<file path="src/rtl/mult_pkg.sv">
// Shared definitions for the shift-and-add multiplication sequencer.
// Holds the controller state encoding and the default operand widths
// used by binary_multiplication_sequencer and mult_step_adder.
package mult_pkg;

  // Default multiplier width (also the number of add/shift steps)
  localparam int DEF_A_W = 3;
  // Default multiplicand width (also the adder width)
  localparam int DEF_B_W = 4;
  // Default product width
  localparam int DEF_P_W = DEF_A_W + DEF_B_W;

  // Controller states
  typedef enum logic [1:0] {
    IDLE = 2'd0,
    CALC = 2'd1,
    DONE = 2'd2
  } state_t;

endpackage

</file>
<file path="src/rtl/mult_step_adder.sv">
// One combinational shift-and-add step.
// The accumulator holds {hi, low}, where hi is the B_W+1 bit partial sum
// (including its carry) and low holds the multiplier bits not yet consumed.
// The LSB of acc picks whether the multiplicand is added into hi, then the
// whole accumulator shifts right by one.
// Ports:
//   acc      in   P_W+1  current accumulator
//   b_reg    in   B_W    latched multiplicand
//   acc_next out  P_W+1  accumulator after the add and the shift
module mult_step_adder
  import mult_pkg::*;
#(
  parameter int  A_W = DEF_A_W,
  parameter int  B_W = DEF_B_W,
  localparam int P_W = A_W + B_W
) (
  input  logic [P_W:0]   acc,
  input  logic [B_W-1:0] b_reg,
  output logic [P_W:0]   acc_next
);

  logic [B_W:0] hi;

  // Conditional add into the upper half, then shift the full accumulator
  // right; the vacated MSB is always zero because hi never exceeds
  // 2^(B_W+1)-1 and its top bit is cleared by every shift.
  always_comb begin
    hi = acc[P_W:A_W];
    if (acc[0]) begin
      hi = acc[P_W:A_W] + {1'b0, b_reg};
    end
    acc_next = {1'b0, hi, acc[A_W-1:1]};
  end

endmodule

</file>
<file path="src/rtl/binary_multiplication_sequencer.sv">
// Sequential unsigned A_W x B_W multiplier built from a single B_W-bit
// adder that is reused over A_W clock cycles.
// Handshake: start is taken only while ready; busy marks the add/shift
// cycles; done pulses for one cycle when p is freshly loaded. p then holds
// the product until the next operation finishes (or reset).
// Ports:
//   clk    in   1    rising-edge clock
//   rst    in   1    synchronous active-high reset
//   start  in   1    request, honoured only while ready=1
//   a      in   A_W  multiplier, captured on the accepting edge
//   b      in   B_W  multiplicand, captured on the accepting edge
//   ready  out  1    controller idle
//   busy   out  1    add/shift in progress
//   done   out  1    one-cycle completion pulse
//   p      out  P_W  product register
module binary_multiplication_sequencer
  import mult_pkg::*;
#(
  parameter int  A_W   = DEF_A_W,
  parameter int  B_W   = DEF_B_W,
  localparam int P_W   = A_W + B_W,
  localparam int CNT_W = $clog2(A_W + 1)
) (
  input  logic           clk,
  input  logic           rst,
  input  logic           start,
  input  logic [A_W-1:0] a,
  input  logic [B_W-1:0] b,
  output logic           ready,
  output logic           busy,
  output logic           done,
  output logic [P_W-1:0] p
);

  state_t           state_q, state_d;
  logic [P_W:0]     acc_q, acc_d;
  logic [B_W-1:0]   b_reg_q, b_reg_d;
  logic [CNT_W-1:0] cnt_q, cnt_d;
  logic [P_W-1:0]   p_q, p_d;
  logic [P_W:0]     acc_next;

  mult_step_adder #(
    .A_W(A_W),
    .B_W(B_W)
  ) u_step (
    .acc      (acc_q),
    .b_reg    (b_reg_q),
    .acc_next (acc_next)
  );

  // Next-state and datapath control. Every operation runs all A_W steps,
  // so a zero operand still takes the full latency. p is only written on
  // the edge that enters DONE, which keeps the previous product visible
  // throughout the following operation.
  always_comb begin
    state_d = state_q;
    acc_d   = acc_q;
    b_reg_d = b_reg_q;
    cnt_d   = cnt_q;
    p_d     = p_q;
    case (state_q)
      IDLE: begin
        if (start) begin
          b_reg_d = b;
          acc_d   = {{(B_W + 1){1'b0}}, a};
          cnt_d   = '0;
          state_d = CALC;
        end
      end
      CALC: begin
        acc_d = acc_next;
        cnt_d = cnt_q + CNT_W'(1);
        if (cnt_q == CNT_W'(A_W - 1)) begin
          p_d     = acc_next[P_W-1:0];
          state_d = DONE;
        end
      end
      DONE: begin
        state_d = IDLE;
      end
      default: begin
        state_d = IDLE;
      end
    endcase
  end

  // State and datapath registers; reset aborts any operation in flight
  // and clears the product.
  always_ff @(posedge clk) begin
    if (rst) begin
      state_q <= IDLE;
      acc_q   <= '0;
      b_reg_q <= '0;
      cnt_q   <= '0;
      p_q     <= '0;
    end else begin
      state_q <= state_d;
      acc_q   <= acc_d;
      b_reg_q <= b_reg_d;
      cnt_q   <= cnt_d;
      p_q     <= p_d;
    end
  end

  assign ready = (state_q == IDLE);
  assign busy  = (state_q == CALC);
  assign done  = (state_q == DONE);
  assign p     = p_q;

endmodule

</file>
<file path="config.mk">
export PLATFORM = ihp-sg13g2
export DESIGN_NAME = binary_multiplication_sequencer
export DESIGN_NICKNAME = d
export VERILOG_FILES = /design/src/rtl/mult_pkg.sv /design/src/rtl/mult_step_adder.sv /design/src/rtl/binary_multiplication_sequencer.sv
export SDC_FILE = /design/constraint.sdc
export NUM_CORES = 1
export LEC_CHECK = 0
export ABC_AREA = 1
export BUFFER_PORTS_ARGS = -buffer_cell sg13g2_buf_2
export CORE_MARGIN = 35
export CORE_UTILIZATION = 45
export CTS_BUF_LIST = sg13g2_buf_16
export DETAILED_ROUTE_END_ITERATION = 8
export PLACE_DENSITY = 0.69
export SYNTH_ARGS = -nofsm -noshare
export SYNTH_HDL_FRONTEND = slang
export SYNTH_HIERARCHICAL = 1
export SYNTH_SLANG_ARGS = --single-unit
</file>
<file path="constraint.sdc">
create_clock -name clk -period 1.2 [get_ports clk]
set_input_delay 0.18 -clock clk [delete_from_list [all_inputs] [get_ports clk]]
set_output_delay 0.18 -clock clk [all_outputs]
set_load 0.05 [all_outputs]
</file>
==> results.toml, run 1 <==
[layout]
antenna_cells = 0
finalNonFillerCells = 191
nNetsFinal = 202
syn2layout_area_growth_pct = 25.3
final_util_pct = 61.3
final_common_cell = "nor2_1"
layout-drive-gt1-share_pct = 19.9
final_cell_mix = "nor2_1, dfrbpq_1, tiehi"

[timing]
finalSetupViolCount = 0
period_minus_slack_ps = 1060
drv_fanout = 0
tightestPinTransition_ps = 208
max_freq_mhz = 942
finClkSkew_ps = 0.501
fin_ws_ps = 139
rsz0062_at_grt = "no"
period_share_pct = 88.4
slew_violations = 0
setup_tns_ps = 0
slew-limit-headroom_pct = 91.7
hold_viol = 0

[power]
vdd_drop_max_v = 0.0141
powerDensity_nw_per_um2 = 761
p_leak_uw = 0.119

[run]
cap_violations = 0

[run_status]
run_status = "finished clean"

[routing]
dr.first_iter.drc_count = 26
ant_nets = 0
dr.pass1.iters = 4
drcViolationCount = 0
vias_per_cell = 5.21
vias = 996
wl_um = 4000
routedWlPerCell_um = 20.9

[setup_path]
r2r_slack_ps = 140
reg2reg_from = "acc_q[3]$_SDFFE_PP0P_"
cp_max_fo = 3
worstPathRequired_ps = 1210
cp-start-kind = "flop"
reg2reg_depth = 11
crit_type = "reg -> reg"
crit_arrival_ps = 1070
reg2reg_to = "acc_q[6]$_SDFFE_PP0P_"
setup.worst_path.end_class = "flop"

[die]
n_tap_cell = 0
die_height_um = 139
die_w_um = 139
num_rows = 17
die-area_um2 = 19500
start_util_pct = 48.9
core_area_um2 = 4440
ios = 20

[yosys]
ys_seq_elements = 23
ys_warn_count = 4
yosys.cell_types.count = 20
synthCells = 144
syn_avg_cell_area_um2 = 15.1
synth_seq_area_share_pct = 51.9
syn_area_um2 = 2170

[clocking]
cts.sinks = 23
post_cts.repair.setup_buffers = 0
cts_tree = "done"
clockBufferDepth = 2
cts_buffers = 5
ctsHoldBuffers = 0
clock-root-buffer = "buf_16"
clkLatencyLatePin_ps = 130
cts_max_level = 2
post_cts_resized = 0
clk_pin_slew_ps = 20

[global_route]
grt_pass1_vias = 1003
grt.total_usage_pct = 2.90
overflow = 0
grt_first_pass_wirelength_um = 6290
grt_start_max_net_pins = 9
grt_antenna_before_repair = 0

[hold_path]
hold_class = "in -> reg"
hp-start = "rst"
hold_path_depth = 2
min_to = "p[2]$_SDFFE_PP0P_"

[place]
port_buffers = 19
dp_hpwl_um = 3250
gp_congestion = 0.472
pre_cts_ws_ps = 154
dpl.cell_count = 185
## worst max-delay path, stage by stage (launching register included)
cell      delay [ps]
dfrbpq_1         210
nand2_2           80
o21ai_1          140
nand2_1           90
nand2_2           50
nand2_2           50
nand2_2           40
nand2_2           50
nand2_2           30
nand2_1           70
a22oi_1           90
nor2_1            40
## metal layers
layer | track usage [%] | up-vias | wire, um | part of all wire (%)
Metal2 | 7.53 | 437 | 2260 | 57
Metal1 | - | 547 | - | -
Metal3 | 4.38 | 12 | 1700 | 42
Metal4 | 0 | 0 | 36 | 0.90
Metal5 | 0 | - | 0 | 0
## state kept, by name, summed over array words and instances (netlist names)
register and count:
cnt_q 2, b_reg_q 4, acc_q 8, p 7, state_q 2
## metrics by stage
stage	total power (uW)	hold slack [ps]	cell area (um2)
2_1_floorplan	1200	233	2330
3_3_place_gp	1230	289	2490
3_5_place_dp	1240	290	2490
4_1_cts	2080	224	2720
5_1_grt	2130	232	2720
6_report	2070	230	2720
## power breakdown
part | internal [uW] | switching, uW
clock | 609 | 233
combinational | 45.5 | 87.7
sequential | 1080 | 18.6
## cell type report
type	count	area (um2)
Tie cell	24	174
Clock buffer	5	227
Timing Repair Buffer	25	216
Inverter	12	78.0
Multi-Input combinational cell	101	894
Clock inverter	1	5.44
Fill cell	251	1720
Sequential cell	23	1130
## cell usage after synthesis
library cell  number  area [um2]
nor2_1            24         174
dfrbpq_1          23        1130
nand2_1           22         160
a21oi_1           15         136
o21ai_1           11        99.8
inv_1              9        49.0
nand2_2            9        98.0
a22oi_1            5        54.2
buf_1              4        29.0
nand3_1            4        36.3
xnor2_1            4        58.1
buf_4              2        29.0
inv_4              2        21.8
nor2_2             2        21.8
nor2b_1            2        18.1
xor2_1             2        29.0
inv_2              1        7.26
nand2b_1           1        9.07
tiehi              1        7.26
tielo              1        7.26
## worst max-delay path by stage
stage               slack, ps                    end                     from  cells past startpoint
detailed placement        150  acc_q[6]$_SDFFE_PP0P_    acc_q[3]$_SDFFE_PP0P_                     11
global placement          190      p[6]$_SDFFE_PP0P_  b_reg_q[0]$_SDFFE_PP0P_                     11
global route               20  acc_q[6]$_SDFFE_PP0P_    acc_q[3]$_SDFFE_PP0P_                     11
CTS                       150  acc_q[6]$_SDFFE_PP0P_    acc_q[3]$_SDFFE_PP0P_                     10
finish                    140  acc_q[6]$_SDFFE_PP0P_    acc_q[3]$_SDFFE_PP0P_                     11
floorplan                 250  acc_q[6]$_SDFFE_PP0P_    acc_q[3]$_SDFFE_PP0P_                     11
## cell families after synthesis
family	after synthesis	share of synthesized area, %
DFF	23	51.9
AOI/OAI and AO/OA	31	13.4
xor gates and xnor gates	6	4.01
other	2	0.668
buffers and inverters	18	6.27
and+or+nand+nor	64	23.8
(Power assumes the default switching activity.)
==> run 2, diff against run 1 <==
Settings changed: SETUP_SLACK_MARGIN set to 0.3.
==> results.toml, run 2 (synthesized netlist as in run 1, its figures left out) <==
[run_status]
run_status = "finished clean"

[setup_path]
cpMaxStageDelayCell = "dfrbpq_2"
setup.worst_path.end_class = "flop"
max_stage_delay_ps = 180
reg2reg_depth = 9
cp_max_fo = 2
reg2reg_to = "acc_q[3]$_SDFFE_PP0P_"
worstPathRequired_ps = 1210
crit_type = "reg -> reg"
cpMostUsedCell = "buf_1"
r2r_slack_ps = 200
cp-start-kind = "flop"
path_cells = "nand2_2 -> buf_1 -> buf_1 -> buf_1 -> buf_1 -> xnor2_1 -> a21oi_1 -> a22oi_1 -> nor2_1"
reg2reg_from = "b_reg_q[0]$_SDFFE_PP0P_"
crit_arrival_ps = 1000

[routing]
vias_per_cell = 5.12
drcViolationCount = 0
dr.pass1.iters = 4
wl_um = 4240
routedWlPerCell_um = 20.6
vias = 1055
dr.first_iter.drc_count = 45
ant_nets = 0

[timing]
rsz0062_at_grt = "yes"
slew-limit-headroom_pct = 92.0
period_minus_slack_ps = 996
finalSetupViolCount = 0
max_freq_mhz = 1000
hold_viol = 0
period_share_pct = 83.0
slew_violations = 0
tightestPinTransition_ps = 200
drv_fanout = 0
setup_tns_ps = 0
finClkSkew_ps = 1.78
fin_ws_ps = 204

[clocking]
clk_pin_slew_ps = 20
clockBufferDepth = 2
clock-root-buffer = "buf_16"
cts_tree = "done"
cts_max_level = 2
cts_buffers = 5
ctsHoldBuffers = 0
clkLatencyLatePin_ps = 130
cts.sinks = 23

[global_route]
grt_first_pass_wirelength_um = 6310
grt.total_usage_pct = 2.91
grt_start_max_net_pins = 9
grt_antenna_before_repair = 0
overflow = 0
grt_pass1_vias = 1060

[power]
swShare_pct = 16.7
powerDensity_nw_per_um2 = 728
intPower_uw = 1750
p_comb_share_pct = 7.3
p_clk_share_pct = 40.4
p_total_uw = 2100
p_seq_share_pct = 52.4
switchingPower_uw = 351
p_leak_uw = 0.113
vdd_drop_max_v = 0.0128

[hold_path]
hold_path_depth = 2
hold_class = "in -> reg"
hp-start = "rst"
min_to = "p[0]$_SDFFE_PP0P_"

[die]
n_tap_cell = 0
start_util_pct = 48.9
die_height_um = 139
ios = 20
core_area_um2 = 4440
die-area_um2 = 19500
die_w_um = 139
num_rows = 17

[layout]
final_cell_mix = "nor2_1, tiehi, nand2_1"
finalNonFillerCells = 206
largest-register = "acc_q"
largest_register_ffs = 8
fillers = 244
multi_input_area_um2 = 902
antenna_cells = 0
syn2layout_area_growth_pct = 32.7
nNetsFinal = 217
regArea_um2 = 1140
layout-drive-gt1-share_pct = 22.3

[place]
gp_congestion = 0.475
dpl.cell_count = 186
pre_cts_ws_ps = 179
port_buffers = 19
dp_hpwl_um = 3220

[run]
cap_violations = 0
[run 2: cell types whose count changed in the layout (fill, tap and decap cells not counted), sizes merged]
cell / previous run / this run
buf: 30 / 45
[run 2: power by group through the flow]
stage	clock network, uW	registers, uW	logic (uW)
floorplan	0	1100	96.5
global placement	0	1100	133
detailed placement	0	1100	135
CTS	858	1100	144
global route	890	1100	168
finish	847	1100	153
[run 2: final cells by class]
| type | count | area share [%] |
|---|---|---|
| Clock buffer | 5 | 7.87 |
| Clock inverter | 1 | 0.189 |
| Inverter | 12 | 2.83 |
| Multi-Input combinational cell | 101 | 31.3 |
| Sequential cell | 23 | 39.4 |
| Tie cell | 24 | 6.05 |
| Timing Repair Buffer | 40 | 12.3 |
[run 2: per-layer routing]
| layer | up-vias | GRT usage, % | wire [um] |
|---|---|---|---|
| Metal2 | 463 | 6.76 | 2310 |
| Metal1 | 580 | - | - |
| Metal3 | 12 | 5.05 | 1890 |
| Metal4 | 0 | 0 | 47 |
| Metal5 | - | 0 | 0 |
[run 2: through the flow]
stage          hold WS [ps]  cell area, um2  util (%)
2_1_floorplan           233            2340         -
5_1_grt                 221            2880      64.9
3_5_place_dp            288            2510      56.4
6_report                224            2880      64.9
3_3_place_gp            289            2510      56.4
4_1_cts                 217            2800      63.0
[run 2: how the worst max path moves through the flow]
stage                                  from                     to  cells after the start
finish              b_reg_q[0]$_SDFFE_PP0P_  acc_q[3]$_SDFFE_PP0P_                      9
global route          acc_q[3]$_SDFFE_PP0P_  acc_q[6]$_SDFFE_PP0P_                     10
CTS                   acc_q[3]$_SDFFE_PP0P_  acc_q[6]$_SDFFE_PP0P_                     10
detailed placement    acc_q[3]$_SDFFE_PP0P_  acc_q[6]$_SDFFE_PP0P_                     10
global placement      acc_q[3]$_SDFFE_PP0P_  acc_q[6]$_SDFFE_PP0P_                     11
floorplan           b_reg_q[0]$_SDFFE_PP0P_  acc_q[6]$_SDFFE_PP0P_                     11
[run 2: what timing repair did]
item | in CTS | in global routing
setup buffers | 6 | 8
endpoints found under the setup margin | 5 | 16
gates resized for setup | 3 | 3
pin swaps | 4 | 7
[run 2: worst max-delay path, delay by kind of cell, from the launching register on]
| family | cells | cell delay, ps |
|---|---|---|
| flip-flops | 1 | 180 |
| AO/OA/AOI/OAI | 2 | 200 |
| XOR/XNOR | 1 | 90 |
| AND/OR/NAND/NOR | 2 | 130 |
| buffers and inverters | 4 | 260 |
==> run 3, diff against run 2 <==
Clock period 1.2 ns to 1 ns, I/O delays scaled along.
==> results.toml, run 3 (synthesized netlist as in run 1, its figures left out) <==
[run_status]
run_status = "complete, but fails checks"
failed_checks = "negative setup slack"

[setup_path]
crit_type = "reg -> reg"
reg2reg_from = "b_reg_q[0]$_SDFFE_PP0P_"
crit_arrival_ps = 1030
setup.worst_path.end_class = "flop"
reg2reg_to = "acc_q[6]$_SDFFE_PP0P_"
cp-start-kind = "flop"
worstPathRequired_ps = 1000
cp_max_fo = 3
r2r_slack_ps = -30
reg2reg_depth = 10

[run]
cap_violations = 0

[layout]
final_common_cell = "buf_1"
largest_register_ffs = 8
design_area_um2 = 3310
syn2layout_area_growth_pct = 52.2
largest-register = "acc_q"
nNetsFinal = 234
final_cell_mix = "buf_1, tiehi, buf_2"
layout-drive-gt1-share_pct = 37.8
antenna_cells = 0

[die]
num_rows = 17
die-area_um2 = 19500
start_util_pct = 48.9
die_height_um = 139
core_area_um2 = 4440
die_w_um = 139
n_tap_cell = 0
ios = 20

[clocking]
cts_max_level = 2
cts_tree = "done"
clkLatencyLatePin_ps = 130
cts_buffers = 5
cts.sinks = 23
clockBufferDepth = 2
clk_pin_slew_ps = 20
clock-root-buffer = "buf_16"

[timing]
drv_fanout = 0
setup_tns_ps = -30.4
finalSetupViolCount = 1
hold_viol = 0
period_minus_slack_ps = 1030
slew_violations = 0
finClkSkew_ps = 1.40
max_freq_mhz = 970
fin_ws_ps = -30.4
slew-limit-headroom_pct = 92.6
period_share_pct = 103
rsz0062_at_grt = "yes"
tightestPinTransition_ps = 186

[power]
p_seq_share_pct = 50.2
intPower_uw = 2170
swShare_pct = 17.7
powerDensity_nw_per_um2 = 796
p_leak_uw = 0.103
p_comb_share_pct = 10.6
vdd_drop_max_v = 0.00484
switchingPower_uw = 467
p_clk_share_pct = 39.2

[routing]
vias_per_cell = 5.49
drcViolationCount = 0
routedWlPerCell_um = 23.6
wl_um = 5320
dr.pass1.iters = 4
dr.first_iter.drc_count = 88
vias = 1235
ant_nets = 0

[hold_path]
hold_path_depth = 2
hold_class = "in -> reg"
min_to = "p[0]$_SDFFE_PP0P_"
hp-start = "rst"

[global_route]
grt_antenna_before_repair = 0
grt.total_usage_pct = 3.37
grt_pass1_vias = 1145
grt_first_pass_wirelength_um = 7440
grt_start_max_net_pins = 9
overflow = 0
grt_use_metal3_pct = 5.30
use_metal2_pct = 8.50
grt-busiest-layer = "Metal2"
grtUsagemetal4_pct = 0

[place]
placed_area_um2 = 2560
dp_hpwl_um = 3330
port_buffers = 19
gp_congestion = 0.483
[run 3: cell count changes in the layout (fill, tap and decap cells not counted), sizes merged]
cell,previous run,this run
buf,45,62
inv,13,15
[run 3: power groups by stage]
| stage | Sequential, uW | Clock (uW) | Combinational, uW |
|---|---|---|---|
| after floorplan | 1320 | 0 | 119 |
| after global placement | 1330 | 0 | 158 |
| after detailed placement | 1330 | 0 | 160 |
| after CTS | 1320 | 1040 | 232 |
| after global routing | 1320 | 1080 | 299 |
| final | 1320 | 1030 | 279 |
[run 3: layout make-up]
class                      instances  area (um2)
inverter                          12        98.0
tie                               24         174
multi-input combinational        101         996
sequential                        23        1140
fill                             179        1140
clock inverter                     3        16.3
clock buffer                       5         227
timing repair buffer              57         651
[run 3: worst max path at each step]
| stage | start | endpoint |
|---|---|---|
| finish | b_reg_q[0]$_SDFFE_PP0P_ | acc_q[6]$_SDFFE_PP0P_ |
| global route | acc_q[3]$_SDFFE_PP0P_ | acc_q[6]$_SDFFE_PP0P_ |
| CTS | acc_q[3]$_SDFFE_PP0P_ | acc_q[6]$_SDFFE_PP0P_ |
| detailed placement | acc_q[3]$_SDFFE_PP0P_ | acc_q[6]$_SDFFE_PP0P_ |
| global placement | acc_q[3]$_SDFFE_PP0P_ | acc_q[6]$_SDFFE_PP0P_ |
| floorplan | b_reg_q[0]$_SDFFE_PP0P_ | acc_q[6]$_SDFFE_PP0P_ |
[run 3: routing by layer]
layer   up-vias  wire [um]  share of wire [%]
Metal1      615          -                  -
Metal3       48       2090                 39
Metal4        0        335                6.3
Metal5        -          0                  0
Metal2      572       2890                 54
[run 3: metrics by stage]
stage                     cells  setup WS (ps)  hold slack (ps)  power, uW  util, %
final                       225          -30.4              208       2630     74.4
after global routing        225           -106              208       2700     74.4
after CTS                   216           26.7              205       2590     70.2
after detailed placement    189           38.0              298       1490     57.6
after global placement      189           55.5              295       1490     57.6
after floorplan             166           85.8              203       1440        -
[run 3: worst max-delay path, cell delays in order (launching register included)]
cell and delay [ps]:
dfrbpq_2 190, nand2_2 60, o21ai_1 110, nand2_1 90
nand2_2 50, nand2_2 50, nand2_2 50, nand3_1 90
nand2_2 50, a22oi_1 80, nor2_1 80
[run 3: what timing repair did]
item                                    CTS  global route
hold endpoints to repair                  0             0
setup buffers                            19             9
resized for setup                        25            23
hold buffers                              0             0
endpoints found under the setup margin   24            26
pin swaps                                22            28
